This design was run with modified .lib files in place of the original ASAP7 PDK's. Gate delays, capacitances and power were changed (see the excerpt below), so these are not the results of the original ASAP7. The PDK's .lef, .gds and wire RC files are unchanged.

==> src/rtl/pipeline_hazard_ctrl_pkg.sv <==
// pipeline_hazard_ctrl_pkg: shared types for the hazard sequencer (package pipe_pkg)
//   state_t   : INIT (post-reset bubbles), RUN, MEM_WAIT (frozen on data memory)
//   FWD_*     : EX operand bypass select encodings
package pipe_pkg;
    typedef enum logic [1:0] {INIT, RUN, MEM_WAIT} state_t;
    localparam logic [1:0] FWD_RF    = 2'b00;
    localparam logic [1:0] FWD_EXMEM = 2'b01;
    localparam logic [1:0] FWD_MEMWB = 2'b10;
endpackage

==> src/rtl/hazard_match.sv <==
// hazard_match: compares two source addresses against one producer destination
//   rs1, rs2   in  AW  source register addresses
//   use1, use2 in  1   source is actually read
//   wa, we     in  AW,1 producer destination address / write enable
//   hit1, hit2 out 1   source x depends on this producer
module hazard_match #(
    parameter int AW = 8
) (
    input  logic [AW-1:0] rs1,
    input  logic [AW-1:0] rs2,
    input  logic          use1,
    input  logic          use2,
    input  logic [AW-1:0] wa,
    input  logic          we,
    output logic          hit1,
    output logic          hit2
);
    assign hit1 = we && use1 && (rs1 == wa);
    assign hit2 = we && use2 && (rs2 == wa);
endmodule

==> src/rtl/pipeline_hazard_ctrl.sv <==
// pipeline_hazard_ctrl: stall/flush/forward sequencer for the 5-stage pipeline
//   Optional feature macro: HAZARD_FORWARD_EN (EX bypass; only load-use stalls)
//   clk, rst_n                       clock, async active-low reset
//   id_rs1/2, id_use1/2              ID sources and their use flags
//   ex_rs1/2                         EX sources (bypass selection)
//   ex_wa/ex_RegWrite/ex_MemRead     EX producer
//   mem_wa/mem_RegWrite              MEM producer
//   wb_wa/wb_RegWrite                WB producer
//   ex_branch_taken                  taken branch resolved in EX
//   mem_req, mem_ready               data-memory handshake in MEM
//   pc_en..memwb_en                  stage enables (0 = hold)
//   ifid_flush, idex_flush           load bubble on next edge
//   fwd_a, fwd_b                     bypass select (pipe_pkg FWD_*)
//   stall_cnt                        saturating count of pc_en=0 cycles in RUN/MEM_WAIT
module pipeline_hazard_ctrl #(
    parameter int AW         = 8,
    parameter int INIT_FLUSH = 2,
    parameter int CNT_W      = 16
) (
    input  logic             clk,
    input  logic             rst_n,
    input  logic [AW-1:0]    id_rs1,
    input  logic [AW-1:0]    id_rs2,
    input  logic             id_use1,
    input  logic             id_use2,
    input  logic [AW-1:0]    ex_rs1,
    input  logic [AW-1:0]    ex_rs2,
    input  logic [AW-1:0]    ex_wa,
    input  logic             ex_RegWrite,
    input  logic             ex_MemRead,
    input  logic [AW-1:0]    mem_wa,
    input  logic             mem_RegWrite,
    input  logic [AW-1:0]    wb_wa,
    input  logic             wb_RegWrite,
    input  logic             ex_branch_taken,
    input  logic             mem_req,
    input  logic             mem_ready,
    output logic             pc_en,
    output logic             ifid_en,
    output logic             idex_en,
    output logic             exmem_en,
    output logic             memwb_en,
    output logic             ifid_flush,
    output logic             idex_flush,
    output logic [1:0]       fwd_a,
    output logic [1:0]       fwd_b,
    output logic [CNT_W-1:0] stall_cnt
);
    import pipe_pkg::*;

    localparam int IW = (INIT_FLUSH > 1) ? $clog2(INIT_FLUSH) : 1;
    localparam logic [IW-1:0] INIT_LOAD = IW'(INIT_FLUSH - 1);

    state_t        state;
    logic [IW-1:0] init_cnt;
    logic          ex_hit1, ex_hit2;
    logic          stall, freeze, go, is_init;

    hazard_match #(.AW(AW)) u_ex_id (
        .rs1(id_rs1), .rs2(id_rs2), .use1(id_use1), .use2(id_use2),
        .wa(ex_wa), .we(ex_RegWrite), .hit1(ex_hit1), .hit2(ex_hit2)
    );

`ifdef HAZARD_FORWARD_EN
    logic mem_hit1, mem_hit2, wb_hit1, wb_hit2;

    hazard_match #(.AW(AW)) u_mem_ex (
        .rs1(ex_rs1), .rs2(ex_rs2), .use1(1'b1), .use2(1'b1),
        .wa(mem_wa), .we(mem_RegWrite), .hit1(mem_hit1), .hit2(mem_hit2)
    );
    hazard_match #(.AW(AW)) u_wb_ex (
        .rs1(ex_rs1), .rs2(ex_rs2), .use1(1'b1), .use2(1'b1),
        .wa(wb_wa), .we(wb_RegWrite), .hit1(wb_hit1), .hit2(wb_hit2)
    );

    // Only a load in EX cannot be bypassed in time
    assign stall = ex_MemRead && (ex_hit1 || ex_hit2);
    // Youngest producer (MEM) wins over WB
    assign fwd_a = !rst_n ? FWD_RF : mem_hit1 ? FWD_EXMEM : wb_hit1 ? FWD_MEMWB : FWD_RF;
    assign fwd_b = !rst_n ? FWD_RF : mem_hit2 ? FWD_EXMEM : wb_hit2 ? FWD_MEMWB : FWD_RF;
`else
    logic mem_hit1, mem_hit2;
    logic unused_ok;

    hazard_match #(.AW(AW)) u_mem_id (
        .rs1(id_rs1), .rs2(id_rs2), .use1(id_use1), .use2(id_use2),
        .wa(mem_wa), .we(mem_RegWrite), .hit1(mem_hit1), .hit2(mem_hit2)
    );

    // WB is written before the regfile read, so only EX/MEM producers stall
    assign stall     = ex_hit1 || ex_hit2 || mem_hit1 || mem_hit2;
    assign fwd_a     = FWD_RF;
    assign fwd_b     = FWD_RF;
    assign unused_ok = ^{ex_rs1, ex_rs2, wb_wa, wb_RegWrite, ex_MemRead};
`endif

    assign is_init = (state == INIT);
    // mem_req is only honoured from RUN; MEM_WAIT holds until mem_ready regardless
    assign freeze  = ((state == RUN) && mem_req && !mem_ready) || ((state == MEM_WAIT) && !mem_ready);
    assign go      = rst_n && !is_init && !freeze;

    // A taken branch overrides any data stall: the stalled instruction is squashed anyway
    assign pc_en      = go && (ex_branch_taken || !stall);
    assign ifid_en    = pc_en;
    assign idex_en    = rst_n && !freeze;
    assign exmem_en   = idex_en;
    assign memwb_en   = idex_en;
    assign ifid_flush = is_init || (go && ex_branch_taken);
    assign idex_flush = is_init || (go && (ex_branch_taken || stall));

    always_ff @(posedge clk or negedge rst_n) begin
        if (!rst_n) begin
            state     <= INIT;
            init_cnt  <= INIT_LOAD;
            stall_cnt <= '0;
        end else begin
            state <= is_init ? ((init_cnt == '0) ? RUN : INIT) : (freeze ? MEM_WAIT : RUN);
            if (is_init && (init_cnt != '0))
                init_cnt <= init_cnt - IW'(1);
            if (!is_init && !pc_en && (stall_cnt != '1))
                stall_cnt <= stall_cnt + CNT_W'(1);
        end
    end
endmodule

==> config.mk <==
export PLATFORM = asap7
export DESIGN_NAME = pipeline_hazard_ctrl
export DESIGN_NICKNAME = d
export VERILOG_FILES = /design/src/rtl/pipeline_hazard_ctrl_pkg.sv /design/src/rtl/hazard_match.sv /design/src/rtl/pipeline_hazard_ctrl.sv
export SDC_FILE = /design/constraint.sdc
export NUM_CORES = 1
export LEC_CHECK = 0
export BUFFER_PORTS_ARGS = -buffer_cell BUFx2_ASAP7_75t_R
export CAP_MARGIN = 20
export CORE_MARGIN = 2
export CORE_UTILIZATION = 40
export CORNER = WC
export DETAILED_ROUTE_END_ITERATION = 16
export HOLD_SLACK_MARGIN = 2.0
export PLACE_DENSITY = 0.72
export SLEW_MARGIN = 0
export SYNTH_ARGS = -nofsm -noshare
export SYNTH_HDL_FRONTEND = slang
export SYNTH_SLANG_ARGS = --single-unit
export WC_NLDM_LIB_FILES = /design/modified/asap7sc7p5t_AO_RVT_SS_nldm_211120.lib /design/modified/asap7sc7p5t_INVBUF_RVT_SS_nldm_220122.lib /design/modified/asap7sc7p5t_OA_RVT_SS_nldm_211120.lib /design/modified/asap7sc7p5t_SIMPLE_RVT_SS_nldm_211120.lib /design/modified/asap7sc7p5t_SEQ_RVT_SS_nldm_220123.lib
==> constraint.sdc <==
# times in ps, capacitances in fF
create_clock -name clk -period 1050 [get_ports clk]
set_clock_uncertainty 10 [all_clocks]
set_input_delay 52.5 -clock clk [delete_from_list [all_inputs] [get_ports clk]]
set_output_delay 52.5 -clock clk [all_outputs]
set_load 2 [all_outputs]
==> asap7_excerpts/config.mk <==
# Excerpt of asap7/config.mk
# The design's config.mk overrides what is set with ?=.
export DONT_USE_CELLS          = *x1p*_ASAP7* *xp*_ASAP7*
export DONT_USE_CELLS          += SDF* ICG*
export PLACE_DENSITY ?= 0.60
export MIN_ROUTING_LAYER       ?= M2
export MIN_CLK_ROUTING_LAYER   ?= M4
export MAX_ROUTING_LAYER       ?= M7
==> asap7_excerpts/tech.lef <==
# Excerpt of asap7/lef/asap7_tech_1x_201209.lef
LAYER M1
  TYPE ROUTING ;
  DIRECTION VERTICAL ;
  PITCH 0.036 ;
  WIDTH 0.018 ;
END M1
LAYER M2
  TYPE ROUTING ;
  DIRECTION HORIZONTAL ;
  WIDTH 0.018 ;
  PITCH 0.045 0.036 ;
END M2
LAYER M3
  TYPE ROUTING ;
  DIRECTION VERTICAL ;
  PITCH 0.036 ;
  WIDTH 0.018 ;
END M3
LAYER M4
  TYPE ROUTING ;
  DIRECTION HORIZONTAL ;
  PITCH 0.048 ;
  WIDTH 0.024 ;
END M4
LAYER M5
  TYPE ROUTING ;
  DIRECTION VERTICAL ;
  PITCH 0.048 ;
  WIDTH 0.024 ;
END M5
LAYER M6
  TYPE ROUTING ;
  DIRECTION HORIZONTAL ;
  PITCH 0.064 ;
  WIDTH 0.032 ;
END M6
LAYER M7
  TYPE ROUTING ;
  DIRECTION VERTICAL ;
  PITCH 0.064 ;
  WIDTH 0.032 ;
  TYPE ROUTING ;
  DIRECTION VERTICAL ;
END M7
# Excerpt of asap7/lef/asap7sc7p5t_28_R_1x_220121a.lef
SITE asap7sc7p5t
  CLASS CORE ;
  SIZE 0.054 BY 0.270 ;
END asap7sc7p5t
==> asap7_excerpts/setRC.tcl <==
# Excerpt of asap7/setRC.tcl
# Resistance in kohm and capacitance in fF, per um of wire. Final timing uses extracted values instead.
set_layer_rc -layer M2 -resistance 4.62311E-02 -capacitance 1.84542E-01
set_layer_rc -layer M3 -resistance 3.63251E-02 -capacitance 1.53955E-01
set_layer_rc -layer M4 -resistance 2.03083E-02 -capacitance 1.89434E-01
set_layer_rc -layer M5 -resistance 1.93005E-02 -capacitance 1.71593E-01
set_layer_rc -layer M6 -resistance 1.18619E-02 -capacitance 1.76146E-01
set_layer_rc -layer M7 -resistance 1.25311E-02 -capacitance 1.47030E-01
set_wire_rc -signal -resistance 3.23151E-02 -capacitance 1.73323E-01
set_wire_rc -clock -resistance 5.13971E-02 -capacitance 1.44549E-01
==> asap7_excerpts/modified/cells.lib <==
/* modified .lib: these are not the original PDK's values */
/* Excerpt of the modified library that the flow read. Cells: for some kinds of gate, the type with
   the most total area after synthesis of the first run. Some cells of the worst setup path after
   layout of the first run are included. Some of that path's arcs have their delay table, with only
   the index points near the path's slews and loads. Where several tables fit an arc's edges, the
   slowest sets its delay; tables that set no delay on this path are left out. The other tables are
   samples, cut to their first index points. All files have the units and conditions of the first.
   Other cells, attributes and tables are omitted. */
/* /design/modified/asap7sc7p5t_AO_RVT_SS_nldm_211120.lib (modified) */
library (asap7sc7p5t_AO_RVT_SS_nldm_211120) {
  delay_model : table_lookup;
  capacitive_load_unit (1,ff);
  leakage_power_unit : "1pW";
  time_unit : "1ps";
  voltage_unit : "1V";
  input_threshold_pct_fall : 50;
  input_threshold_pct_rise : 50;
  nom_voltage : 0.63;
  output_threshold_pct_fall : 50;
  output_threshold_pct_rise : 50;
  slew_lower_threshold_pct_fall : 10;
  slew_lower_threshold_pct_rise : 10;
  slew_upper_threshold_pct_fall : 90;
  slew_upper_threshold_pct_rise : 90;
  lu_table_template (delay_template_7x7_x1) {
    variable_1 : input_net_transition;
    variable_2 : total_output_net_capacitance;
  }
  cell (AOI21x1_ASAP7_75t_R) {
    area : 0.11664;
    leakage_power () {
      value : 1537.45;
    }
    pin (Y) {
      direction : output;
      function : "(!A1 * !B) + (!A2 * !B)";
      timing () {
        related_pin : "A1";
        timing_sense : negative_unate;
        timing_type : combinational;
        cell_rise (delay_template_7x7_x1) {
          index_1 ("5, 10");
          index_2 ("0.36, 0.72");
          values ( \
            "16.0192, 19.2886", \
            "17.6004, 20.8936" \
          );
        }
      }
    }
    pin (A1) {
      direction : input;
      capacitance : 1.15298;
    }
    pin (A2) {
      direction : input;
      capacitance : 0.991594;
    }
    pin (B) {
      direction : input;
      capacitance : 1.19431;
    }
  }
}
/* /design/modified/asap7sc7p5t_INVBUF_RVT_SS_nldm_220122.lib (modified) */
library (asap7sc7p5t_INVBUF_RVT_SS_nldm_211120) {
  lu_table_template (delay_template_7x7_x1) {
    variable_1 : input_net_transition;
    variable_2 : total_output_net_capacitance;
  }
  power_lut_template (power_template_7x7_x1) {
    variable_1 : input_transition_time;
    variable_2 : total_output_net_capacitance;
  }
  cell (BUFx2_ASAP7_75t_R) {
    area : 0.0729;
    leakage_power () {
      value : 1753.89;
    }
    pin (Y) {
      direction : output;
      function : "A";
      timing () {
        related_pin : "A";
        timing_sense : positive_unate;
        timing_type : combinational;
        cell_rise (delay_template_7x7_x1) {
          index_1 ("5, 10, 20");
          index_2 ("1.44, 2.88, 5.76");
          values ( \
            "29.2885, 35.6458, 47.2385", \
            "31.565, 37.9507, 49.4242", \
            "35.8764, 42.2045, 53.8079" \
          );
        }
      }
    }
    pin (A) {
      direction : input;
      capacitance : 0.56728;
    }
  }
  cell (INVx1_ASAP7_75t_R) {
    area : 0.04374;
    leakage_power () {
      value : 1067.81;
    }
    pin (Y) {
      direction : output;
      function : "!A";
      timing () {
        related_pin : "A";
        timing_sense : negative_unate;
        timing_type : combinational;
        cell_rise (delay_template_7x7_x1) {
          index_1 ("5, 10");
          index_2 ("0.72, 1.44, 2.88");
          values ( \
            "13.513, 19.8877, 32.475", \
            "15.9195, 22.3381, 34.9399" \
          );
        }
      }
      internal_power () {
        related_pin : "A";
        rise_power (power_template_7x7_x1) {
          index_1 ("5, 10, 20");
          index_2 ("0.72, 1.44");
          values ( \
            "0.0958784, 0.0973585", \
            "0.0931376, 0.0952473", \
            "0.0899971, 0.0914557" \
          );
        }
      }
    }
    pin (A) {
      direction : input;
      capacitance : 0.654006;
    }
  }
}
/* /design/modified/asap7sc7p5t_OA_RVT_SS_nldm_211120.lib (modified) */
library (asap7sc7p5t_OA_RVT_SS_nldm_211120) {
  lu_table_template (delay_template_7x7_x1) {
    variable_1 : input_net_transition;
    variable_2 : total_output_net_capacitance;
  }
  cell (OA211x2_ASAP7_75t_R) {
    area : 0.11664;
    leakage_power () {
      value : 2222.27;
    }
    pin (Y) {
      direction : output;
      function : "(A1 * B * C) + (A2 * B * C)";
    }
    pin (A1) {
      direction : input;
      capacitance : 0.524921;
    }
    pin (A2) {
      direction : input;
      capacitance : 0.558427;
    }
    pin (B) {
      direction : input;
      capacitance : 0.423333;
    }
    pin (C) {
      direction : input;
      capacitance : 0.435181;
    }
  }
  cell (OA31x2_ASAP7_75t_R) {
    area : 0.2187;
    pin (Y) {
      direction : output;
      function : "(A1 * B1) + (A2 * B1) + (A3 * B1)";
      timing () {
        related_pin : "B1";
        timing_sense : positive_unate;
        timing_type : combinational;
        when : "(A1 * !A2 * !A3)";
        cell_fall (delay_template_7x7_x1) {
          index_1 ("20, 40");
          index_2 ("2.88, 5.76, 11.52, 23.04");
          values ( \
            "63.7948, 75.6797, 95.3978, 131.002", \
            "73.1279, 85.0101, 104.744, 140.364" \
          );
        }
      }
    }
    pin (A1) {
      direction : input;
      capacitance : 0.952534;
    }
    pin (A2) {
      direction : input;
      capacitance : 0.957474;
    }
    pin (A3) {
      direction : input;
      capacitance : 1.16474;
    }
    pin (B1) {
      direction : input;
      capacitance : 0.540743;
    }
  }
}
/* /design/modified/asap7sc7p5t_SIMPLE_RVT_SS_nldm_211120.lib (modified) */
library (asap7sc7p5t_SIMPLE_RVT_SS_nldm_211120) {
  lu_table_template (delay_template_7x7_x1) {
    variable_1 : input_net_transition;
    variable_2 : total_output_net_capacitance;
  }
  power_lut_template (power_template_7x7_x1) {
    variable_1 : input_transition_time;
    variable_2 : total_output_net_capacitance;
  }
  cell (AND3x1_ASAP7_75t_R) {
    area : 0.08748;
    leakage_power () {
      value : 1809.36;
    }
    pin (Y) {
      direction : output;
      function : "(A * B * C)";
    }
    pin (A) {
      direction : input;
      capacitance : 0.587075;
    }
    pin (B) {
      direction : input;
      capacitance : 0.546912;
    }
    pin (C) {
      direction : input;
      capacitance : 0.546067;
    }
  }
  cell (AND4x2_ASAP7_75t_R) {
    area : 0.11664;
    pin (Y) {
      direction : output;
      function : "(A * B * C * D)";
      timing () {
        related_pin : "D";
        timing_sense : positive_unate;
        timing_type : combinational;
        cell_fall (delay_template_7x7_x1) {
          index_1 ("40, 80");
          index_2 ("1.44, 2.88");
          values ( \
            "41.7771, 46.5071", \
            "53.7336, 58.7385" \
          );
        }
      }
    }
    pin (A) {
      direction : input;
      capacitance : 0.590552;
    }
    pin (B) {
      direction : input;
      capacitance : 0.545855;
    }
    pin (C) {
      direction : input;
      capacitance : 0.541972;
    }
    pin (D) {
      direction : input;
      capacitance : 0.560882;
    }
  }
  cell (NAND2x1_ASAP7_75t_R) {
    area : 0.08748;
    leakage_power () {
      value : 1468.66;
    }
    pin (Y) {
      direction : output;
      function : "(!A) + (!B)";
      timing () {
        related_pin : "A";
        timing_sense : negative_unate;
        timing_type : combinational;
        cell_rise (delay_template_7x7_x1) {
          index_1 ("5, 10");
          index_2 ("0.72, 1.44");
          values ( \
            "12.5298, 16.5029", \
            "13.9062, 17.9133" \
          );
        }
      }
    }
    pin (A) {
      direction : input;
      capacitance : 0.989642;
    }
    pin (B) {
      direction : input;
      capacitance : 0.989155;
    }
  }
  cell (NOR2x1_ASAP7_75t_R) {
    area : 0.08748;
    leakage_power () {
      value : 1000.87;
    }
    pin (Y) {
      direction : output;
      function : "(!A * !B)";
      timing () {
        related_pin : "A";
        timing_sense : negative_unate;
        timing_type : combinational;
        cell_rise (delay_template_7x7_x1) {
          index_1 ("5, 10");
          index_2 ("0.72, 1.44");
          values ( \
            "15.3392, 20.4543", \
            "17.1345, 22.2875" \
          );
        }
      }
    }
    pin (A) {
      direction : input;
      capacitance : 0.799174;
    }
    pin (B) {
      direction : input;
      capacitance : 0.812306;
    }
  }
  cell (OR3x1_ASAP7_75t_R) {
    area : 0.08748;
    leakage_power () {
      value : 1538.23;
    }
    pin (Y) {
      direction : output;
      function : "(A) + (B) + (C)";
    }
    pin (A) {
      direction : input;
      capacitance : 0.576638;
    }
    pin (B) {
      direction : input;
      capacitance : 0.536448;
    }
    pin (C) {
      direction : input;
      capacitance : 0.536995;
    }
  }
  cell (OR5x1_ASAP7_75t_R) {
    area : 0.11664;
    pin (Y) {
      direction : output;
      function : "(A) + (B) + (C) + (D) + (E)";
      timing () {
        related_pin : "E";
        timing_sense : positive_unate;
        timing_type : combinational;
        cell_fall (delay_template_7x7_x1) {
          index_1 ("20, 40, 80");
          index_2 ("1.44, 2.88, 5.76");
          values ( \
            "116.344, 132.438, 158.46", \
            "120.779, 136.915, 162.906", \
            "128.194, 144.264, 170.303" \
          );
        }
      }
    }
    pin (A) {
      direction : input;
      capacitance : 0.507211;
    }
    pin (B) {
      direction : input;
      capacitance : 0.456476;
    }
    pin (C) {
      direction : input;
      capacitance : 0.454854;
    }
    pin (D) {
      direction : input;
      capacitance : 0.456198;
    }
    pin (E) {
      direction : input;
      capacitance : 0.495254;
    }
  }
  cell (TIEHIx1_ASAP7_75t_R) {
    area : 0.04374;
    leakage_power () {
      value : 1.04952;
    }
    pin (H) {
      direction : output;
      function : "1";
    }
  }
  cell (XNOR2x2_ASAP7_75t_R) {
    area : 0.16038;
    leakage_power () {
      value : 4755.94;
    }
    pin (Y) {
      direction : output;
      function : "(A * B) + (!A * !B)";
      timing () {
        related_pin : "B";
        timing_sense : negative_unate;
        timing_type : combinational;
        when : "!A";
        cell_rise (delay_template_7x7_x1) {
          index_1 ("5, 10, 20");
          index_2 ("1.44, 2.88");
          values ( \
            "45.567, 51.1673", \
            "46.8858, 52.4899", \
            "50.0556, 55.651" \
          );
        }
      }
      internal_power () {
        related_pin : "B";
        when : "!A";
        rise_power (power_template_7x7_x1) {
          index_1 ("5, 10, 20");
          index_2 ("1.44, 2.88");
          values ( \
            "0.402315, 0.408054", \
            "0.398633, 0.404252", \
            "0.395002, 0.400654" \
          );
        }
      }
    }
    pin (A) {
      direction : input;
      capacitance : 0.739797;
    }
    pin (B) {
      direction : input;
      capacitance : 0.704209;
    }
  }
}
/* /design/modified/asap7sc7p5t_SEQ_RVT_SS_nldm_220123.lib (modified) */
library (asap7sc7p5t_SEQ_RVT_SS_nldm_220123) {
  lu_table_template (delay_template_7x7) {
    variable_1 : input_net_transition;
    variable_2 : total_output_net_capacitance;
  }
  power_lut_template (passive_power_template_7x1) {
    variable_1 : input_transition_time;
  }
  cell (DFFASRHQNx1_ASAP7_75t_R) {
    area : 0.37908;
    leakage_power () {
      value : 3203.51;
    }
    pin (QN) {
      direction : output;
      function : "IQN";
      timing () {
        related_pin : "CLK";
        timing_sense : non_unate;
        timing_type : rising_edge;
        cell_fall (delay_template_7x7) {
          index_1 ("20, 40, 80");
          index_2 ("2.88, 5.76");
          values ( \
            "151.018, 179.37", \
            "160.559, 188.892", \
            "175.812, 204.174" \
          );
        }
      }
    }
    pin (CLK) {
      direction : input;
      capacitance : 0.364545;
      internal_power () {
        when : "(!D * !RESETN * !SETN * !QN)";
        rise_power (passive_power_template_7x1) {
          index_1 ("5, 10");
          values ( \
            "0.377837, 0.375039" \
          );
        }
      }
    }
    pin (D) {
      direction : input;
      capacitance : 0.443361;
    }
    pin (RESETN) {
      direction : input;
      capacitance : 0.591381;
    }
    pin (SETN) {
      direction : input;
      capacitance : 0.862184;
    }
    ff (IQN,IQNN) {
      clear : "!SETN";
      clocked_on : "CLK";
      next_state : "!D";
      preset : "!RESETN";
    }
  }
}
Results with the modified .lib:
Word level (Yosys, flattened, before mapping)
Cells that the tools add are included.
Widths: inputs -> output; s select.
{ "op_classes": {"muxes": 3, "eq_ne": 7, "add_sub_neg": 2, "reduce_logical": 34} }
{ "ops": {"columns": ["cell", "count"], "rows": [
  ["$eq 8x8->1", 4],
  ["$logic_and 1x1->1", 20],
  ["$add 16x1->16 const B", 1],
  ["$ne 16x16->1 const B", 1],
  ["$logic_or 1x1->1", 8],
  ["$logic_not 1->1", 5],
  ["$mux 2", 2],
  ["$eq 2x1->1 const B", 1],
  ["$eq 2x2->1 const B", 1],
  ["$logic_not 2->1", 1],
  ["$mux 1", 1],
  ["$sub 1x1->1 const B", 1]
]} }
{ "word_totals": {"ff_bits": 19, "input_bits": 67, "word_cells": 49, "output_inout_bits": 27} }

Depth between registers and ports, before layout
Gate-level depths: netlist of the first run.
{ "depth": {"ltp_word": 11, "depth_mapped": 9, "mapped_depth_nobuf": 8} }

Cells and area by module
From an unflattened synthesis of the first run, not the netlist that was laid out.
{ "hier_totals": {"hier_cells": 156, "area_unflattened_um2": 21.972} }
{ "modules_own_cells": {"columns": ["mod", "cells_per_inst", "instances", "area_each_um2", "seq_area_each_um2"], "rows": [
  ["pipeline_hazard_ctrl", 108, 1, 15.324, 7.203],
  ["hazard_match", 24, 2, 3.324, 0.000]
]} }

Worst setup path before layout of the first run
No wires, ideal clock.
{ "synth_path": {"path_type": "reg-to-reg", "from": "register stall_cnt[1]", "to": "register stall_cnt[3]", "slack_ps": 247.1, "setup_time_ps": 56.1, "n_path_buf": 1, "path_stages_with_launch": 9, "t_arrival_ps": 736.9, "t_required_ps": 983.9, "synth_period_minus_slack_ps": 802.9, "cell_sequence": "DFFASRHQNx1 -> OR4x2 -> OR5x1 -> OR5x1 -> OA211x2 -> OA31x2 -> BUFx6f -> AND3x2 -> XNOR2x1"} }
{ "synth_via": {"elab_chain_len": 2} }
{ "synth_rtl": {"columns": ["element", "line_no", "text"], "rows": [
  ["from (decl)", "pipeline_hazard_ctrl.sv:47", "output logic [CNT_W-1:0] stall_cnt"],
  ["from (signal assigned)", "pipeline_hazard_ctrl.sv:121", "stall_cnt <= stall_cnt + CNT_W'(1);"],
  ["branches (longest 2 deep; another with $add 16x1->16)", null, null]
]} }
Parallel ways; which one is timed is not known.
A chain may end at the register's enable or synchronous reset.

Final worst setup path of the first run
{ "layout_path": {"from": "register stall_cnt[1]", "to": "register stall_cnt[11]"} }
The elaborated chain is that of the path after synthesis.

Use of the excerpt's cells after synthesis of the first run
{ "synth_cell_usage": {"columns": ["lib_cell", "count", "area_um2"], "rows": [
  ["DFFASRHQNx1", 19, 7.203],
  ["XNOR2x2", 31, 4.972],
  ["INVx1", 27, 1.181],
  ["AND3x1", 10, 0.875],
  ["NOR2x1", 10, 0.875],
  ["AOI21x1", 6, 0.700],
  ["BUFx2", 8, 0.583],
  ["OA211x2", 4, 0.467],
  ["NAND2x1", 5, 0.437],
  ["OR3x1", 5, 0.437],
  ["OR5x1", 2, 0.233],
  ["OA31x2", 1, 0.219],
  ["AND4x2", 1, 0.117],
  ["TIEHIx1", 1, 0.044],
  ["other types (18)", 38, 4.666],
  ["total", 168, 23.007]
]} }

Cell delays on the worst setup path of the routed design of the first run
Loads are pin plus wire capacitance. Wire resistance can move a delay away from a plain table lookup.
{ "layout_path_start": {"path_type": "reg-to-reg", "launch_clock_arrival_ps": 81.7} }
{ "layout_arcs": {"columns": ["lib_cell", "arc", "edges", "input_wire_delay_ps", "in_slew_ps", "fanout", "load_cap_fF", "arc_delay_ps", "out_arrival_ps"], "rows": [
  ["DFFASRHQNx1", "CLK->QN", "rise->fall", 0.0, 58.2, 4, 3.69, 175.4, 257.1],
  ["OR4x2", "A->Y", "fall->fall", 0.2, 95.6, 3, 1.93, 126.1, 383.4],
  ["OR5x1", "E->Y", "fall->fall", 0.1, 45.1, 3, 2.34, 131.7, 515.3],
  ["OR5x1", "C->Y", "fall->fall", 0.2, 64.6, 1, 0.69, 111.2, 626.7],
  ["OA211x2", "B->Y", "fall->fall", 0.0, 37.8, 3, 2.07, 81.8, 708.5],
  ["OA31x2", "B1->Y", "fall->fall", 0.2, 34.0, 11, 9.43, 93.3, 802.0],
  ["AND4x2", "D->Y", "fall->fall", 1.5, 78.2, 1, 0.70, 50.6, 854.1],
  ["XNOR2x2", "B->Y", "fall->rise", 0.1, 13.3, 1, 0.57, 44.6, 898.7]
]} }
{ "layout_path_end": {"t_arrival_ps": 898.8, "t_required_ps": 1091.6, "slack_ps": 192.9} }

Results with the modified .lib:
==> results of run 1 <==
==> logic make-up after synthesis <==
logic type             Yosys count  share of synthesized area, %
AND/OR/NAND/NOR                 52                          21.8
XOR/XNOR                        38                          26.9
AO/OA/AOI/OAI                   21                          11.3
buffers and inverters           36                          8.30
other                            2                         0.380
flip-flops                      19                          31.3
==> cells in the mapped netlist <==
| cell type | n |
|---|---|
| AO33x2_ASAP7_75t_R | 1 |
| AND4x2_ASAP7_75t_R | 1 |
| AND2x4_ASAP7_75t_R | 1 |
| OA31x2_ASAP7_75t_R | 1 |
| DFFASRHQNx1_ASAP7_75t_R | 19 |
| OAI21x1_ASAP7_75t_R | 2 |
| NOR3x1_ASAP7_75t_R | 2 |
| OR2x2_ASAP7_75t_R | 1 |
| OA21x2_ASAP7_75t_R | 1 |
| AOI22x1_ASAP7_75t_R | 2 |
| AND3x1_ASAP7_75t_R | 10 |
| AO21x1_ASAP7_75t_R | 3 |
| BUFx2_ASAP7_75t_R | 8 |
| XNOR2x2_ASAP7_75t_R | 31 |
| OR3x1_ASAP7_75t_R | 5 |
| AOI21x1_ASAP7_75t_R | 6 |
| TIEHIx1_ASAP7_75t_R | 1 |
| TIELOx1_ASAP7_75t_R | 1 |
| OA222x2_ASAP7_75t_R | 1 |
| AND3x2_ASAP7_75t_R | 1 |
| AND2x2_ASAP7_75t_R | 5 |
| NOR2x1_ASAP7_75t_R | 10 |
| OR4x2_ASAP7_75t_R | 1 |
| AND4x1_ASAP7_75t_R | 6 |
| OA211x2_ASAP7_75t_R | 4 |
| OR4x1_ASAP7_75t_R | 1 |
| AND5x1_ASAP7_75t_R | 1 |
| INVx1_ASAP7_75t_R | 27 |
| NAND2x1_ASAP7_75t_R | 5 |
| OR5x1_ASAP7_75t_R | 2 |
| XNOR2x1_ASAP7_75t_R | 7 |
| BUFx6f_ASAP7_75t_R | 1 |
==> per-layer routing <==
layer | routed length, um | vias up | global-route usage, %
M4 | 80 | 32 | 3.36
M6 | 0 | 0 | 0
M2 | 173 | 856 | 8.93
M7 | 0 | - | 0
M3 | 230 | 109 | 8.97
M5 | 34 | 0 | 2.30
M1 | - | 677 | -
==> layout make-up <==
type / instances / area share (%)
tie: 23 / 3.35
sequential: 19 / 24.0
clock buffer: 4 / 1.12
multi-input combinational: 111 / 46.0
tap: 54 / 5.25
inverter: 27 / 3.94
timing repair buffer: 67 / 16.3
==> power by group <==
part / total (uW) / leakage (uW) / switching (uW) / internal, uW
combinational: 40.3 / 0.277 / 17.5 / 22.5
clock: 9.84 / 0.00438 / 4.99 / 4.84
sequential: 46.7 / 0.0401 / 5.58 / 41.1
==> sequential cells by signal, indices dropped and copies added, names as in the netlist <==
name and count:
stall_cnt 16, state 2, init_cnt 1
==> critical path, cell delays in order, from the launching register on <==
cell and delay [ps]:
DFFASRHQNx1_ASAP7_75t_R 175, OR4x2_ASAP7_75t_R 126, OR5x1_ASAP7_75t_R 132, OR5x1_ASAP7_75t_R 111, OA211x2_ASAP7_75t_R 82, OA31x2_ASAP7_75t_R 93, AND4x2_ASAP7_75t_R 51, XNOR2x2_ASAP7_75t_R 45
==> what timing repair did <==
action	4_1_cts	5_1_grt
hold endpoints to repair	19	0
resized for setup	0	0
hold buffers	4	0
==> through the flow <==
stage               hold WS (ps)  area (um^2)
CTS                         15.6         30.0
floorplan                  -16.6         23.9
global route                19.6         30.0
global placement            65.9         29.4
finish                      15.8         30.0
detailed placement          65.3         29.4
==> layout by cell type, fill, tap and decap left out, types with 2 or more instances in the layout <==
cell type                netlist  layout
AOI22x1_ASAP7_75t_R            2       2
OR3x1_ASAP7_75t_R              5       5
TIELOx1_ASAP7_75t_R            1       4
DFFASRHQNx1_ASAP7_75t_R       19      19
AND4x1_ASAP7_75t_R             6       6
AOI21x1_ASAP7_75t_R            6       6
INVx1_ASAP7_75t_R             27      27
NOR3x1_ASAP7_75t_R             2       2
NAND2x1_ASAP7_75t_R            5       5
OAI21x1_ASAP7_75t_R            2       2
BUFx2_ASAP7_75t_R              8      70
TIEHIx1_ASAP7_75t_R            1      19
AND3x1_ASAP7_75t_R            10      10
AO21x1_ASAP7_75t_R             3       3
NOR2x1_ASAP7_75t_R            10      10
OA211x2_ASAP7_75t_R            4       4
XNOR2x1_ASAP7_75t_R            7       7
AND2x2_ASAP7_75t_R             5       5
OR5x1_ASAP7_75t_R              2       2
XNOR2x2_ASAP7_75t_R           31      31
==> how the worst max path moves through the flow <==
stage                       startpoint            end  slack (ps)  depth (start not counted)
after floorplan           stall_cnt[1]   stall_cnt[3]         247                          8
after global placement    stall_cnt[1]  stall_cnt[11]         204                          7
after detailed placement  stall_cnt[1]  stall_cnt[11]         203                          7
after CTS                 stall_cnt[1]  stall_cnt[11]         193                          7
after global routing      stall_cnt[1]  stall_cnt[11]         175                          7
final                     stall_cnt[1]  stall_cnt[11]         193                          7
==> Flow_metrics.wiki, run 1 <==
{| class="wikitable"
! Metric !! Value
|-
| Post-layout net count || 319
|-
| Final Hold Vio Count || 0
|-
| Effective utilization at floorplan || a little over two fifths
|-
| Mapped cell area || ~23 um^2
|-
| Diodes inserted || 0
|-
| Leakage dissipation || ~0.32 uW
|-
| Max Root-Sink Buffers || 2
|-
| Wire length per cell || 1.70 um
|-
| Slew headroom || 40.2%
|-
| Min-Delay Path Class || input pin to async pin
|-
| Io pins || 94
|-
| Post-CTS Setup Repair Bufs || 0
|-
| Count of maximum capacitance violations || 0
|-
| Clock buffers created by TritonCTS || 3
|-
| Flip-flop and latch area || 7.20 um^2
|-
| Area of the multi-input gates || 13.8 um^2
|-
| Outcome || complete, no violations
|-
| Number of standard cells in the layout, taps in and fillers out || between 300 and 400
|-
| HPWL after detailed placement || about 450 um
|-
| Setup TNS || 0 ps
|-
| Die width || 11.6 um
|-
| Cell types occupying the most area after synthesis || DFFASRHQNx1_ASAP7_75t_R, XNOR2x2_ASAP7_75t_R, XNOR2x1_ASAP7_75t_R
|-
| Global-route wire length before repair || around 840 um
|-
| Origin of the critical flop-to-flop path || stall_cnt[1]
|-
| Post-synth cell types || 32
|-
| GR Overflow Total || 0
|-
| Terminus of the critical flop-to-flop path || stall_cnt[11]
|-
| Number of warnings printed during yosys synthesis || 1
|-
| Clock tree root buffer cell || BUFx2_ASAP7_75t_R
|-
| TritonCTS sink count || 19
|-
| Via count of the first global-routing pass || approximately 1800
|-
| Fmax || approximately 1200 MHz
|-
| Detailed router's first-iteration violation count || 37
|-
| TritonCTS clock tree || built
|-
| Number of nets with antenna violations after detailed routing || 0
|-
| Flop-to-flop setup slack || 193 ps
|-
| Pins Over Slew Limit || 0
|-
| Total vias in the final route || ~1700
|-
| Transition time of the tightest slew-check pin || between 150 and 200 ps
|-
| IO buf count || 63
|-
| Final critical-path share of the clock period || 81.6%
|-
| Maximum number of pins on one net before global-route repair || 19
|-
| Worst Path Required || approximately 1100 ps
|-
| Mean instance size in the synthesized netlist || 0.137 um^2
|-
| Clock latency on the worst-skew pair || 82 ps
|-
| Slack of the critical path || roughly 190 ps
|-
| Core outline area || between 50 and 60 um^2
|-
| Area growth from synthesis to final layout || 30.4%
|-
| Tmin final || ~860 ps
|-
| Number of placed cells counting well taps || 297
|-
| Sequential fraction of the synthesis area || about 31%
|-
| Height of the die || between 10 and 15 um
|-
| Row Count || 27
|-
| Final Setup Violations || 0
|-
| Crit. End Element || register
|-
| Pwr Density || 3230 mW/mm^2
|-
| Fillers || roughly 320
|-
| Final RePlAce weighted congestion || roughly 0.56
|-
| Signal arrival time at the worst endpoint || 899 ps
|-
| Start-to-end type of the worst setup path || register to register
|-
| Overall power after layout || 96.8 uW
|-
| Worst VDD drop || roughly 0.00083 V
|-
| Post-place setup slack || approximately 200 ps
|-
| Synth Register Bits || 19
|-
| Worst Reg-to-Reg Cells || 7
|-
| Total routed wirelength || around 520 um
|-
| Fin util || between 50 and 60%
|-
| Clock-pin slew reported for the worst setup and hold paths after clock tree synthesis || 59 ps
|-
| Floorplan die area || about 130 um^2
|-
| Share of the synthesized area in the top cell type || a little under a third
|-
| Vias per std cell || between 5 and 6
|-
| Fraction of final layout cells sized beyond drive strength 1 || a little under half
|-
| H-tree levels || 1
|-
| Area leader, netlist || DFFASRHQNx1_ASAP7_75t_R
|-
| Pre-Repair DR Iteration Count || 2
|-
| RSZ-0062 raised after global routing || false
|-
| Synthesized instance count || around 170
|-
| DRC violation count after routing || 0
|-
| Maximum fanout encountered on the critical timing path || 11
|-
| Critical path startpoint category || register
|-
| Global router's overall resource usage || about 4.8%
|}
(Power assumes the default switching activity.)
==> run 2, diff against run 1 <==
Settings changed: ABC_AREA set to 1, PLACE_DENSITY 0.72 to 0.67.
Clock period 1050 ps to 830 ps, I/O delays scaled along.
Results with the modified .lib:
==> Flow_metrics.wiki, run 2 <==
{| class="wikitable"
! Metric !! Value
|-
| Min-Delay Path Class || input pin to async pin
|-
| Share of the synthesized area in the top cell type || 21.5% (-9.8 points)
|-
| Layout Cell Area excl Fill || 40.6 um^2 (+35%)
|-
| Synthesized instance count || 257 (+53%)
|-
| Worst Setup SP || stall_cnt[5]
|-
| Crit-path max cell delay || 169 ps (-7 ps)
|-
| Post-synth cell types || 27 (-16%)
|-
| Vias per std cell || 5.31 (-3.3%)
|-
| Height of the die || 13.1 um (+13%)
|-
| Outcome || complete, no violations
|-
| Start-to-end type of the worst setup path || register to register
|-
| Transition time of the tightest slew-check pin || 195 ps (+3.44 ps)
|-
| Post-CTS Setup Repair Bufs || 0 (unchanged)
|-
| Most used cells in the layout excluding fill and tap cells || BUFx2_ASAP7_75t_R, NAND2x1_ASAP7_75t_R, INVx1_ASAP7_75t_R, NAND3x1_ASAP7_75t_R, NOR2x1_ASAP7_75t_R
|-
| Fraction of registers with async set/reset || 100% (unchanged)
|-
| Cell types occupying the most area after synthesis || DFFASRHQNx1_ASAP7_75t_R, NAND3x1_ASAP7_75t_R, NAND2x1_ASAP7_75t_R
|-
| Maximum fanout encountered on the critical timing path || 15 (+4)
|-
| Amount of wire on M4 after detailed routing || 78 um (-2.5%)
|-
| Final Setup Violations || 0 (unchanged)
|-
| TritonCTS clock tree || built
|-
| RSZ-0062 raised after global routing || false
|-
| Leading registers by flop count || stall_cnt: 16 flops, state: 2 flops, init_cnt: 1 flops
|-
| Register with the most flip-flops || stall_cnt
|-
| Die width || 13.1 um (+13%)
|-
| Fin util || 50.2% (-4.6 points)
|-
| Number of gates resized after CTS || 0 (unchanged)
|-
| Diodes inserted || 0 (unchanged)
|-
| Tmin final || 670 ps (-187 ps)
|-
| Total routed wirelength || 637 um (+23%)
|-
| Via count of the first global-routing pass || 2177 (+24%)
|-
| Number of warnings printed during yosys synthesis || 1 (unchanged)
|-
| Leakage dissipation || 0.459 uW (+43%)
|-
| Global router's overall resource usage || 4.52% (-0.25 points)
|-
| Pwr Density || 2590 mW/mm^2 (-20%)
|-
| Origin of the critical flop-to-flop path || stall_cnt[5]
|-
| TritonCTS sink count || 19 (unchanged)
|-
| DRC violation count after routing || 0 (unchanged)
|-
| Cell types with the highest counts after synthesis || NAND2x1_ASAP7_75t_R, INVx1_ASAP7_75t_R, NAND3x1_ASAP7_75t_R, NOR2x1_ASAP7_75t_R, NAND2x2_ASAP7_75t_R
|-
| Global-route wire length before repair || 1040 um (+24%)
|-
| H-tree levels || 1 (unchanged)
|-
| Setup TNS || 0 ps (unchanged)
|-
| Critical path startpoint category || register
|-
| Amount of wire on M3 after detailed routing || 281 um (+22%)
|-
| Signal arrival time at the worst endpoint || 706 ps (-193 ps)
|-
| Clock-pin slew reported for the worst setup and hold paths after clock tree synthesis || 65 ps (+6 ps)
|-
| Clock tree root buffer cell || BUFx2_ASAP7_75t_R
|-
| Slack of the critical path || 160 ps (-32.7 ps)
|-
| Ys flop type || DFFASRHQNx1_ASAP7_75t_R
|-
| Area growth from synthesis to final layout || 21.5%
|-
| IO buf count || 63 (unchanged)
|-
| Fmax || 1490 MHz (+28%)
|-
| Buf/Inv on CP || 1 (+1)
|-
| Most common cell after layout, fill and taps aside || BUFx2_ASAP7_75t_R
|-
| CP max-delay cell || DFFASRHQNx1_ASAP7_75t_R
|-
| Fraction of final layout cells sized beyond drive strength 1 || 42.8% (-5.0 points)
|-
| Io pins || 94 (unchanged)
|-
| Final RePlAce weighted congestion || 0.540 (-3.6%)
|-
| Clock buffers created by TritonCTS || 3 (unchanged)
|-
| HPWL after detailed placement || 545 um (+20%)
|-
| Core outline area || 80.8 um^2 (+48%)
|-
| Mean instance size in the synthesized netlist || 0.130 um^2 (-5.0%)
|-
| Detailed router's first-iteration violation count || 27 (-27%)
|-
| Max Root-Sink Buffers || 2 (unchanged)
|-
| Area after detailed placement || 39.9 um^2 (+36%)
|-
| Worst Path Required || 866 ps (-226 ps)
|-
| Crit. End Element || register
|-
| Number of nets with antenna violations after detailed routing || 0 (unchanged)
|-
| GR Overflow Total || 0 (unchanged)
|-
| Count of maximum capacitance violations || 0 (unchanged)
|-
| Synth Register Bits || 19 (unchanged)
|-
| Floorplan die area || 173 um^2 (+29%)
|-
| Final critical-path share of the clock period || 80.7% (-0.92 points)
|-
| Pre-Repair DR Iteration Count || 2 (unchanged)
|-
| Slew headroom || 39.2% (-1.1 points)
|-
| Cells along the critical path || NOR2x1 -> INVx1 -> NOR3x2 -> NAND2x2 -> NOR2x1 -> NOR2x2 -> NAND2x2 -> NAND2x1 -> NAND2x1
|-
| Wire length per cell || 1.57 um (-8.0%)
|-
| Effective utilization at floorplan || 41.4% (-0.69 points)
|-
| Final Hold Vio Count || 0 (unchanged)
|-
| Total vias in the final route || 2160 (+29%)
|-
| Sequential fraction of the synthesis area || 21.5% (-9.8 points)
|-
| Mapped cell area || 33.4 um^2 (+45%)
|-
| Clock latency on the worst-skew pair || 85 ps (+3 ps)
|-
| Worst VDD drop || 0.00110 V (+33%)
|-
| Wire length the detailed router placed on M2 || 244 um (+41%)
|-
| Row Count || 33 (+22%)
|-
| Post-place setup slack || 164 ps (-38.8 ps)
|-
| Largest register FFs || 16 (unchanged)
|-
| Maximum number of pins on one net before global-route repair || 19 (unchanged)
|-
| Top Family by Delay on Critical Path || simple AND/OR/NAND/NOR gates
|-
| Post-layout net count || 409 (+28%)
|-
| Area leader, netlist || DFFASRHQNx1_ASAP7_75t_R
|-
| Pins Over Slew Limit || 0 (unchanged)
|-
| Library cell with the highest instance count after synthesis || NAND2x1_ASAP7_75t_R
|}
[run 2: layout make-up]
class                      instances  area (um^2)
sequential                        19         7.20
tap                               66         1.92
tie                               23         1.01
clock buffer                       4        0.335
inverter                          36         1.68
timing repair buffer              69         5.03
multi-input combinational        190         23.4
fill                             454         40.2
[run 2: what timing repair did]
action	4_1_cts	5_1_grt
endpoints found under the hold margin	20	0
setup endpoints to repair	0	0
hold buffers	5	0
[run 2: per-stage QoR]
stage	std cells	hold slack, ps	total power (uW)
2_1_floorplan	278	-27.6	83.6
3_5_place_dp	398	56.8	94.0
5_1_grt	407	8.02	109
6_report	407	9.89	105
3_3_place_gp	398	55.6	93.4
4_1_cts	407	4.36	106
[run 2: kinds of logic after synthesis]
group	Yosys count	share of synthesized area [%]
other	2	0.262
and+or+nand+nor	154	53.7
xor gates and xnor gates	31	14.9
buffers and inverters	46	8.11
DFF	19	21.5
AOI/OAI and AO/OA	5	1.53
[run 2: power breakdown]
part / internal, uW / leakage (uW) / switching (uW)
Clock: 6.11 / 0.00438 / 6.35
Sequential: 34.1 / 0.0311 / 4.49
Combinational: 25.3 / 0.424 / 28.5
[run 2: worst paths after layout]
path / to / slack (ps) / depth (start not counted)
worst max-delay path: stall_cnt[9] / 160 / 9
worst min-delay path: init_cnt / 10 / 4
worst max register to register: stall_cnt[9] / 160 / 9
worst min register to register: stall_cnt[15] / 101 / 1
max in group asynchronous: stall_cnt[12] / 672 / 5
min in group clk: state[1] / 23 / 4
[run 2: routing by layer]
| metal | GRT usage (%) | up-vias |
|---|---|---|
| M3 | 8.48 | 99 |
| M7 | 0 | - |
| M1 | - | 906 |
| M4 | 3.10 | 28 |
| M6 | 0 | 0 |
| M2 | 9.08 | 1125 |
| M5 | 1.52 | 2 |
[run 2: tightest hold or removal path, stage by stage]
cell and delay, ps:
BUFx2_ASAP7_75t_R 23, BUFx2_ASAP7_75t_R 29, BUFx2_ASAP7_75t_R 29, BUFx2_ASAP7_75t_R 43
==> run 3, diff against run 2 <==
Clock period 830 ps to 680 ps, I/O delays scaled along.
Results with the modified .lib:
==> Flow_metrics.wiki, run 3 (synthesis results as in run 2) <==
{| class="wikitable"
! Metric !! Value
|-
| Final Hold Vio Count || 0 (unchanged)
|-
| RSZ-0062 raised after global routing || false
|-
| Pwr Density || 3150 mW/mm^2 (+22%)
|-
| H-tree levels || 1 (unchanged)
|-
| Effective utilization at floorplan || 41.4% (unchanged)
|-
| Core outline area || 80.8 um^2 (unchanged)
|-
| Final Setup Violations || 0 (unchanged)
|-
| Total number of cells along the worst setup path || 9 (unchanged)
|-
| Most common cell after layout, fill and taps aside || BUFx2_ASAP7_75t_R
|-
| Critical path startpoint category || register
|-
| Maximum fanout encountered on the critical timing path || 16 (+1)
|-
| Worst Path Required || 721 ps (-145 ps)
|-
| Global router's overall resource usage || 4.38% (-0.15 points)
|-
| Signal arrival time at the worst endpoint || 635 ps (-71 ps)
|-
| Min-Delay Path Class || input pin to async pin
|-
| Total routed wirelength || 621 um (-2.5%)
|-
| CP max-delay cell || DFFASRHQNx1_ASAP7_75t_R
|-
| Fin util || 50.2% (about the same)
|-
| Count of maximum capacitance violations || 0 (unchanged)
|-
| Clock buffers created by TritonCTS || 3 (unchanged)
|-
| Post-layout net count || 409 (unchanged)
|-
| Final critical-path share of the clock period || 87.3% (+6.6 points)
|-
| Diodes inserted || 0 (unchanged)
|-
| Register with the most flip-flops || stall_cnt
|-
| Fmax || 1680 MHz (+13%)
|-
| HPWL after detailed placement || 550 um (+0.77%)
|-
| Slack of the critical path || 86.4 ps (-73.7 ps)
|-
| Transition time of the tightest slew-check pin || 189 ps (-6.08 ps)
|-
| Detailed router's first-iteration violation count || 30 (+11%)
|-
| Tmin final || 594 ps (-76.3 ps)
|-
| Clock-pin slew reported for the worst setup and hold paths after clock tree synthesis || 59 ps (-5 ps)
|-
| Max Root-Sink Buffers || 2 (unchanged)
|-
| Leakage dissipation || 0.459 uW (about the same)
|-
| Floorplan die area || 173 um^2 (unchanged)
|-
| Start-to-end type of the worst setup path || register to register
|-
| Total vias in the final route || 2112 (-2.2%)
|-
| Cells along the critical path || NOR2x1 -> INVx1 -> NOR3x2 -> NAND2x2 -> NOR2x1 -> NOR2x2 -> BUFx3 -> NAND3x1 -> NAND2x2
|-
| TritonCTS sink count || 19 (unchanged)
|-
| Io pins || 94 (unchanged)
|-
| Row Count || 33 (unchanged)
|-
| Slew headroom || 41.1% (+1.9 points)
|-
| Pins Over Slew Limit || 0 (unchanged)
|-
| Number of placed cells counting well taps || 401 (+0.75%)
|-
| GR Overflow Total || 0 (unchanged)
|-
| Die width || 13.1 um (unchanged)
|-
| Maximum number of pins on one net before global-route repair || 21 (+2)
|-
| Wire length per cell || 1.53 um (-2.5%)
|-
| Via count of the first global-routing pass || 2137 (-1.8%)
|-
| Final RePlAce weighted congestion || 0.542 (+0.35%)
|-
| Worst VDD drop || 0.00138 V (+25%)
|-
| Area growth from synthesis to final layout || 21.4% (about the same)
|-
| Largest register FFs || 16 (unchanged)
|-
| Pre-Repair DR Iteration Count || 2 (unchanged)
|-
| Height of the die || 13.1 um (unchanged)
|-
| Fillers || 464 (+2.2%)
|-
| IO buf count || 63 (unchanged)
|-
| Clock tree root buffer cell || BUFx2_ASAP7_75t_R
|-
| Number of nets with antenna violations after detailed routing || 0 (unchanged)
|-
| Global-route wire length before repair || 1010 um (-3.1%)
|-
| Number of standard cells in the layout, taps in and fillers out || 407 (unchanged)
|-
| Crit. End Element || register
|-
| Top Family by Delay on Critical Path || simple AND/OR/NAND/NOR gates
|-
| Vias per std cell || 5.19 (-2.2%)
|-
| Leading registers by flop count || stall_cnt: 16 flops, state: 2 flops, init_cnt: 1 flops
|-
| Post-place setup slack || 90.6 ps (-73.9 ps)
|-
| DRC violation count after routing || 0 (unchanged)
|-
| Setup TNS || 0 ps (unchanged)
|-
| Worst Reg-to-Reg Cells || 9 (unchanged)
|-
| Clock latency on the worst-skew pair || 84 ps (-2 ps)
|-
| Fraction of final layout cells sized beyond drive strength 1 || 42.8% (unchanged)
|-
| Most used cells in the layout excluding fill and tap cells || BUFx2_ASAP7_75t_R, NAND2x1_ASAP7_75t_R, INVx1_ASAP7_75t_R, NAND3x1_ASAP7_75t_R, NOR2x1_ASAP7_75t_R
|-
| Buf/Inv on CP || 2 (+1)
|-
| TritonCTS clock tree || built
|-
| Outcome || complete, no violations
|-
| Crit-path max cell delay || 167 ps (-2 ps)
|-
| Worst hold slack across all endpoints || 2.69 ps (-7.20 ps)
|}
[run 3: changes by cell type in the layout (fill, tap and decap cells not counted)]
cell,delta
BUFx4f_ASAP7_75t_R,-1
BUFx3_ASAP7_75t_R,+1
[run 3: layout make-up]
type                    instances  area (um^2)  area share [%]
clock buffers                   4        0.292           0.719
multi-input cells             190         23.4            57.7
tie cells                      23         1.01            2.48
repair buffers                 69         5.04            12.4
flip-flops and latches         19         7.20            17.8
inverters                      36         1.68            4.13
well taps                      66         1.92            4.74
[run 3: worst paths after layout]
path	startpoint	to	slack, ps
hold reg to reg	stall_cnt[15]	stall_cnt[15]	100
min in group clk	mem_ready	state[1]	11
setup / recovery	stall_cnt[7]	stall_cnt[11]	86
setup reg to reg	stall_cnt[7]	stall_cnt[11]	86
max in group asynchronous	rst_n	init_cnt	549
hold / removal	rst_n	stall_cnt[6]	3
[run 3: through the flow]
| step | power, uW | cell area [um^2] |
|---|---|---|
| floorplan | 102 | 34.4 |
| global placement | 115 | 40.1 |
| detailed placement | 116 | 40.1 |
| CTS | 129 | 40.6 |
| global route | 133 | 40.6 |
| finish | 128 | 40.6 |
[run 3: what timing repair did]
item / 4_1_cts / 5_1_grt
hold buffers: 2 / 0
hold endpoints to repair: 20 / 0
gates resized for setup: 0 / 0
setup buffers: 0 / 0
endpoints found under the setup margin: 0 / 0
[run 3: layer usage]
| layer | global-route usage (%) | vias up | wire length (um) | share of wire, % |
|---|---|---|---|---|
| M7 | 0 | - | 0 | 0 |
| M1 | - | 906 | - | - |
| M4 | 3.37 | 37 | 86 | 14 |
| M2 | 8.12 | 1077 | 226 | 36 |
| M3 | 8.38 | 92 | 275 | 44 |
| M5 | 1.61 | 0 | 32 | 5.2 |
| M6 | 0 | 0 | 0 | 0 |
[run 3: power by group]
group | total, uW | internal (uW) | switching, uW
clock | 13.9 | 6.19 | 7.70
sequential | 46.2 | 41.6 | 4.61
combinational | 67.8 | 31.6 | 35.7
total | 128 | 79.4 | 48.0
[run 3: worst min-delay path, stage by stage]
cell and delay [ps]:
BUFx2_ASAP7_75t_R 23, BUFx2_ASAP7_75t_R 36, BUFx2_ASAP7_75t_R 86
